File: src/rtl/pipe_hazard_ctrl.sv
// Stall/flush control for a 5-stage pipeline with an EX/MEM write scoreboard and no forwarding.
// Latency: enables, flush and bubble are combinational in the same cycle; state and counters update on the falling edge.
// Backpressure: mem_busy freezes every stage; an RS/RT hazard holds PC and IF_ID while a bubble enters ID_EX.
`timescale 1ns/1ps
module pipe_hazard_ctrl #(
    parameter int REG_AW      = 6,
    parameter int MEM_TIMEOUT = 15,
    parameter int CNT_W       = 16
) (
    input  logic              clk,
    input  logic              rst,
    input  logic              id_valid,
    input  logic [REG_AW-1:0] id_rs_adr,
    input  logic [REG_AW-1:0] id_rt_adr,
    input  logic              id_uses_rs,
    input  logic              id_uses_rt,
    input  logic              id_regWrite,
    input  logic [REG_AW-1:0] id_wrAdr,
    input  logic              ex_redirect,
    input  logic              mem_busy,
    output logic              pc_en,
    output logic              if_id_en,
    output logic              id_ex_en,
    output logic              ex_mem_en,
    output logic              mem_wb_en,
    output logic              if_id_flush,
    output logic              id_ex_bubble,
    output logic [1:0]        state,
    output logic [CNT_W-1:0]  stall_cnt,
    output logic              mem_err
);

    typedef enum logic [1:0] {
        ST_RUN   = 2'd0,
        ST_HAZ   = 2'd1,
        ST_FLUSH = 2'd2,
        ST_MEMW  = 2'd3
    } state_t;

    localparam int                BUSY_W    = (MEM_TIMEOUT < 2) ? 1 : $clog2(MEM_TIMEOUT + 1);
    localparam logic [BUSY_W-1:0] BUSY_MAX  = BUSY_W'(MEM_TIMEOUT);
    localparam logic [BUSY_W-1:0] BUSY_LAST = BUSY_W'(MEM_TIMEOUT - 1);

    logic              ex_vld;
    logic [REG_AW-1:0] ex_adr;
    logic              mem_vld;
    logic [REG_AW-1:0] mem_adr;
    logic [BUSY_W-1:0] busy_cnt;
    state_t            state_q;
    state_t            act;
    logic              rs_hit;
    logic              rt_hit;
    logic              hazard;

    // WB is deliberately absent: the register file writes before it reads.
    assign rs_hit = (ex_vld  && (ex_adr  == id_rs_adr)) ||
                    (mem_vld && (mem_adr == id_rs_adr));
    assign rt_hit = (ex_vld  && (ex_adr  == id_rt_adr)) ||
                    (mem_vld && (mem_adr == id_rt_adr));
    assign hazard = id_valid && ((id_uses_rs && rs_hit) || (id_uses_rt && rt_hit));

    always_comb begin
        act = ST_RUN;
        if (rst)
            act = ST_RUN;
        else if (mem_busy)
            act = ST_MEMW;
        else if (ex_redirect)
            act = ST_FLUSH;
        else if (hazard)
            act = ST_HAZ;
    end

    always_comb begin
        pc_en        = 1'b1;
        if_id_en     = 1'b1;
        id_ex_en     = 1'b1;
        ex_mem_en    = 1'b1;
        mem_wb_en    = 1'b1;
        if_id_flush  = 1'b0;
        id_ex_bubble = 1'b0;
        case (act)
            ST_MEMW: begin
                pc_en     = 1'b0;
                if_id_en  = 1'b0;
                id_ex_en  = 1'b0;
                ex_mem_en = 1'b0;
                mem_wb_en = 1'b0;
            end
            ST_FLUSH: begin
                if_id_flush  = 1'b1;
                id_ex_bubble = 1'b1;
            end
            ST_HAZ: begin
                pc_en        = 1'b0;
                if_id_en     = 1'b0;
                id_ex_bubble = 1'b1;
            end
            default: ;
        endcase
    end

    assign state = state_q;

    // Same falling edge as the pipeline buffers, so the scoreboard tracks EX/MEM exactly.
    always_ff @(negedge clk) begin
        if (rst) begin
            ex_vld    <= 1'b0;
            ex_adr    <= '0;
            mem_vld   <= 1'b0;
            mem_adr   <= '0;
            state_q   <= ST_RUN;
            stall_cnt <= '0;
            busy_cnt  <= '0;
            mem_err   <= 1'b0;
        end else begin
            state_q <= act;
            case (act)
                ST_MEMW: ;
                ST_RUN: begin
                    mem_vld <= ex_vld;
                    mem_adr <= ex_adr;
                    ex_vld  <= id_valid && id_regWrite;
                    ex_adr  <= id_wrAdr;
                end
                default: begin
                    mem_vld <= ex_vld;
                    mem_adr <= ex_adr;
                    ex_vld  <= 1'b0;
                end
            endcase

            if (!pc_en && (stall_cnt != {CNT_W{1'b1}}))
                stall_cnt <= stall_cnt + CNT_W'(1);

            if (act == ST_MEMW) begin
                if (busy_cnt != BUSY_MAX)
                    busy_cnt <= busy_cnt + BUSY_W'(1);
                if (busy_cnt >= BUSY_LAST)
                    mem_err <= 1'b1;
            end else begin
                busy_cnt <= '0;
            end
        end
    end

endmodule
File: config.mk
export PLATFORM = asap7
export DESIGN_NAME = pipe_hazard_ctrl
export DESIGN_NICKNAME = d
export VERILOG_FILES = /design/src/rtl/pipe_hazard_ctrl.sv
export SDC_FILE = /design/constraint.sdc
export NUM_CORES = 1
export LEC_CHECK = 0
export BUFFER_PORTS_ARGS = -buffer_cell BUFx4_ASAP7_75t_R
export CORE_ASPECT_RATIO = 2
export CORE_MARGIN = 2
export CORE_UTILIZATION = 55
export CORNER = TC
export CTS_CLUSTER_DIAMETER = 30
export DETAILED_ROUTE_END_ITERATION = 8
export GPL_TIMING_DRIVEN = 0
export PLACE_DENSITY = 0.93
export SETUP_SLACK_MARGIN = 40.0
export SLEW_MARGIN = 20
export SYNTH_ARGS = -nofsm -noshare
export SYNTH_HDL_FRONTEND = slang
export SYNTH_SLANG_ARGS = --single-unit
File: constraint.sdc
# times in ps, capacitances in fF
create_clock -name clk -period 370 [get_ports clk]
set_input_delay 0 -clock clk [delete_from_list [all_inputs] [get_ports clk]]
set_output_delay 0 -clock clk [all_outputs]
set_load 2 [all_outputs]
==> results of run 1 <==
==> layer usage <==
metal / vias to the layer above / track usage
M4: 41 / 0.0250
M6: 0 / 0
M1: 1025 / -
M2: 1435 / 0.108
M5: 2 / 0.0238
M7: - / 0
M3: 188 / 0.183
==> logic make-up after synthesis <==
logic type | Yosys count
AND/OR/NAND/NOR | 88
AO/OA/AOI/OAI | 49
buffers and inverters | 48
flip-flops | 37
XOR/XNOR | 19
==> metrics by stage <==
step	utilization	TNS [ps]	worst slack [ps]
final	0.820	-1290	-170
after global routing	0.820	-1372	-179
after CTS	0.800	-1086	-168
after detailed placement	0.716	-2630	-154
after global placement	0.716	-2525	-150
after floorplan	-	-1413	-113
==> worst paths after layout <==
path	slack [ps]	end	depth (start not counted)	startpoint
setup / recovery	-170	pc_en	10	ex_adr[5]
hold / removal	67	busy_cnt[3]	1	busy_cnt[3]
setup reg to reg	0.07	stall_cnt[3]	8	stall_cnt[1]
hold reg to reg	67	busy_cnt[3]	1	busy_cnt[3]
==> flip-flops by register name, summed over array words and instances (netlist names) <==
name       count
ex_vld         1
state          2
mem_vld        1
mem_err        1
ex_adr         6
mem_adr        6
stall_cnt     16
busy_cnt       4
==> report_power, final <==
| part | switching, W | leakage [nW] | internal, W |
|---|---|---|---|
| clock | 0.0000378 | 0.546 | 0.0000217 |
| sequential | 0.00000459 | 8.28 | 0.000121 |
| combinational | 0.0000228 | 36.9 | 0.0000336 |
==> critical path, cell delays in order, from the launching register on <==
cell	delay, ps
DFFLQNx1	72
XNOR2x2	42
OR3x1	27
OR4x1	38
AOI21x1	17
AO211x2	28
BUFx6f	18
AND2x4	20
INVx4	7
BUFx6f	15
BUFx6f	16
==> area by class of cell <==
type / count / area share
Clock buffer: 8 / 0.0132
Inverter: 35 / 0.0384
Sequential cell: 37 / 0.245
Multi-Input combinational cell: 156 / 0.405
Tap cell: 76 / 0.0503
Timing Repair Buffer: 92 / 0.221
Buffer: 13 / 0.0268
==> synthesized netlist by cell type, drive strengths merged (4+ instances only) <==
| master | instances |
|---|---|
| OAI21 | 6 |
| DFFLQN | 37 |
| XNOR2 | 19 |
| OA211 | 15 |
| OR2 | 5 |
| INV | 35 |
| OA21 | 4 |
| BUF | 13 |
| AND3 | 14 |
| NOR2 | 10 |
| AO21 | 9 |
| NAND2 | 14 |
| AOI21 | 5 |
| OR3 | 19 |
| OR4 | 15 |
| AND2 | 4 |
==> timing repair <==
item                                    CTS  global route
setup buffers                            32            10
gates cloned                              1             0
hold endpoints to repair                  0             0
endpoints found under the setup margin   46            46
pin swaps                                24            10
gates resized for setup                  42            11
==> impl_metrics.py, run 1 <==
metrics = {
    "clock_tree": {
        "numCtsBuffers": 5,
        "ctsHoldBuffers": 0,
        "cts_buffer_depth": 2,
        "htreeDepth": 2,
        "cts_root_buf": "BUFx2",
        "insertion_delay_ps": 53,
        "cts.sinks": 37,
        "cts.reportedPaths.clkPinSlew_ps": 28,
        "cts_tree": "done",
    },
    "synthesis": {
        "postSynthCellCount": 241,
        "synth_comb_area_leader": "simple AND/OR/NAND/NOR gates",
        "syn-cell-area_um2": 31.0,
        "synthFlopType": "DFFLQNx1",
        "yosysWarnings": 1,
        "ys_seq_area_frac": 0.348,
        "synth-adder-area-share": 0,
        "syn_area_per_cell_um2": 0.129,
        "synth_top_area_frac": 0.348,
        "synth.top_cells.by_area": "DFFLQNx1, XNOR2x2, OA211x2",
        "yosys.area.top_type": "DFFLQNx1",
        "synth.net_count": 267,
        "yosysUniqueCellTypes": 34,
        "synth_simple_gate_area_share": 0.274,
        "ys_async_sr_fraction": 0,
        "synth-seq-cells": 37,
        "synth_compound_area_frac": 0.197,
        "synthXorXnorAreaFrac": 0.0983,
    },
    "drt": {
        "drt_wl_total_um": 841,
        "wire_per_inst_um": 2.02,
        "wl_m2_um": 235,
        "num_vias": 2691,
        "m4_length_um": 71,
        "postRouteAntennaNets": 0,
        "first_pass_iters": 4,
        "drt_iter0_markers": 57,
        "route.detailed.drc": 0,
        "vias_per_cell": 6.45,
        "wl_m3_um": 501,
    },
    "floorplanning": {
        "start_util": 0.577,
        "top_level_ports": 52,
        "coreArea_um2": 53.7,
        "die_h_um": 14.6,
        "rows": 38,
        "dieArea_um2": 136,
        "fp.dieW_um": 9.31,
    },
    "timing": {
        "rsz0062_at_grt": "true",
        "slew_headroom": 0.771,
        "setup_viol": 26,
        "hold_viol": 0,
        "worst_pin_slew_ps": 73.4,
        "hold_slack_ps": 67.3,
        "fin_ws_ps": -170,
        "fin_skew_ps": 4.08,
        "report.final.slew_viol_count": 0,
    },
    "critical_path": {
        "worst_setup_path_end_kind": "output pin",
        "critical_path_required_ps": 370,
        "worstPathMaxFanout": 4,
        "crit_arrival_ps": 540,
        "critPathKind": "register to output pin",
        "worstSetupStartpointType": "register",
    },
    "grt": {
        "grt-ovfl-total": 0,
        "grtUsageTotal": 0.0716,
        "grt_pass1_wl_mm": 1.26,
        "grt_max_degree": 11,
        "grt_pass1_vias": 2634,
    },
    "power_and_ir_drop": {
        "power_w": 0.000241,
        "p_leak_nw": 45.7,
        "p_per_area_mw_per_mm2": 5470,
        "irDropWorstVdd_v": 0.00355,
    },
    "finish": {
        "final_area_um2": 44.1,
        "multi_input_area_um2": 17.9,
        "diodes": 0,
        "final_common_cell": "BUFx3",
        "fin_cells": 417,
        "finalNetCount": 366,
        "layout-drive-gt1-share": 0.543,
        "nFillCells": 232,
        "seq_area_um2": 10.8,
        "layout_common_cells": "BUFx3, DFFLQNx1, INVx1",
        "area_growth_pct": 42.2,
    },
    "outcome": {
        "status": "finished with violations",
        "violations": "negative setup slack",
    },
    "place": {
        "gp_routability_congestion": 0.570,
        "placed_cells": 366,
        "dp_hpwl_um": 591,
        "place_area_um2": 38.5,
        "port_buffers": 49,
    },
    "flow_run": {
        "max-cap-violations": 0,
    },
    "worst_hold_path": {
        "hold_path_class": "register to register",
    },
}
No activity file was read; power rests on OpenSTA's default activity.
==> run 2, diff against run 1 <==
- CELL_PAD_IN_SITES_DETAIL_PLACEMENT: unset -> 1
- CELL_PAD_IN_SITES_GLOBAL_PLACEMENT: unset -> 1
- CORE_UTILIZATION: 55 -> 43
- GPL_TIMING_DRIVEN: 0 -> unset
==> impl_metrics.py, run 2 (synthesis results as in run 1) <==
metrics = {
    "grt": {
        "grt-ovfl-total": 0,
        "grtUsageTotal": 0.0701,
        "grt_max_degree": 26,
        "grt_pass1_vias": 2712,
        "grt_pass1_wl_mm": 1.39,
    },
    "floorplanning": {
        "rows": 43,
        "coreArea_um2": 69.0,
        "top_level_ports": 52,
        "fp.dieW_um": 10.0,
        "start_util": 0.450,
        "dieArea_um2": 160,
        "die_h_um": 16.0,
    },
    "timing": {
        "report.final.slew_viol_count": 0,
        "rsz0062_at_grt": "true",
        "slew_headroom": 0.768,
        "fin_ws_ps": -153,
        "worst_pin_slew_ps": 74.2,
        "hold_slack_ps": 69.2,
        "setup_viol": 26,
        "fin_skew_ps": 4.20,
        "hold_viol": 0,
    },
    "drt": {
        "postRouteAntennaNets": 0,
        "wire_per_inst_um": 2.39,
        "num_vias": 2712,
        "route.detailed.drc": 0,
        "drt_iter0_markers": 45,
        "first_pass_iters": 4,
        "vias_per_cell": 6.16,
        "drt_wl_total_mm": 1.05,
    },
    "outcome": {
        "violations": "negative setup slack",
        "status": "finished with violations",
    },
    "power_and_ir_drop": {
        "p_leak_nw": 50.0,
        "p_per_area_mw_per_mm2": 5600,
        "power_w": 0.000261,
        "irDropWorstVdd_v": 0.00213,
    },
    "place": {
        "port_buffers": 51,
        "pre_cts_ws_ps": -99.5,
        "gp_routability_congestion": 0.536,
        "dp_hpwl_um": 677,
        "place_area_um2": 40.3,
    },
    "finish": {
        "diodes": 0,
        "final_area_um2": 46.5,
        "fin_util": 0.675,
        "layout-drive-gt1-share": 0.556,
        "top_regs": "stall_cnt x16, ex_adr x6, mem_adr x6",
        "largest_register_ffs": 16,
        "layout_common_cells": "BUFx3, DFFLQNx1, BUFx4",
        "largest-register": "stall_cnt",
        "finalNetCount": 380,
        "area_growth_pct": 50.0,
        "final_common_cell": "BUFx3",
    },
    "worst_hold_path": {
        "hold_path_class": "register to register",
    },
    "clock_tree": {
        "numCtsBuffers": 5,
        "cts_buffer_depth": 2,
        "cts.sinks": 37,
        "cts.reportedPaths.clkPinSlew_ps": 19,
        "insertion_delay_ps": 62,
        "cts_tree": "done",
        "cts_root_buf": "BUFx4",
        "htreeDepth": 2,
        "ctsHoldBuffers": 0,
    },
    "critical_path": {
        "critPathKind": "register to output pin",
        "crit_arrival_ps": 523,
        "worstPathMaxFanout": 3,
        "worstSetupStartpointType": "register",
        "critical_path_required_ps": 370,
        "worst_setup_path_end_kind": "output pin",
    },
    "flow_run": {
        "max-cap-violations": 0,
    },
}
run 2: cell type report:
cell class	instances	area, um^2
clock buffer	7	0.700
fill	517	22.4
inverter	35	1.69
multi-input combinational	156	17.9
sequential	37	10.8
tap	86	2.51
timing repair buffer	119	12.9
run 2: power breakdown:
group          internal (W)  switching [W]  total (W)
clock             0.0000321      0.0000409  0.0000730
combinational     0.0000378      0.0000247  0.0000625
sequential         0.000121     0.00000411   0.000125
run 2: metrics by stage:
stage | std cells | TNS [ps]
4_1_cts | 424 | -929
2_1_floorplan | 241 | -1413
3_5_place_dp | 391 | -2199
3_3_place_gp | 391 | -2076
5_1_grt | 440 | -1448
6_report | 440 | -1382
run 2: final timing paths:
path	start	slack [ps]	cells past startpoint	to
setup / recovery	mem_adr[0]	-153	8	if_id_en
hold / removal	busy_cnt[3]	69	1	busy_cnt[3]
setup reg to reg	stall_cnt[0]	-8	8	stall_cnt[1]
hold reg to reg	busy_cnt[3]	69	1	busy_cnt[3]
run 2: worst max-delay path, cell delays in order (launching register included):
cell and delay, ps:
DFFLQNx1 61, BUFx3 25, XNOR2x2 36, OR4x1 43, OAI22x1 24, AO211x2 40, AND2x4 23, INVx4 8
BUFx6f 17
run 2: layer usage:
metal	vias to the layer above	global-route usage	wire, um
M1	1053	-	-
M2	1445	0.106	304
M3	165	0.170	614
M4	49	0.0264	74
M5	0	0.0325	56
M6	0	0	0
M7	-	0	0
run 2: repair_timing:
item	CTS	global route
resized for setup	49	15
gates cloned	2	0
setup buffers	24	16
pin swaps	37	13
endpoints found under the setup margin	46	45
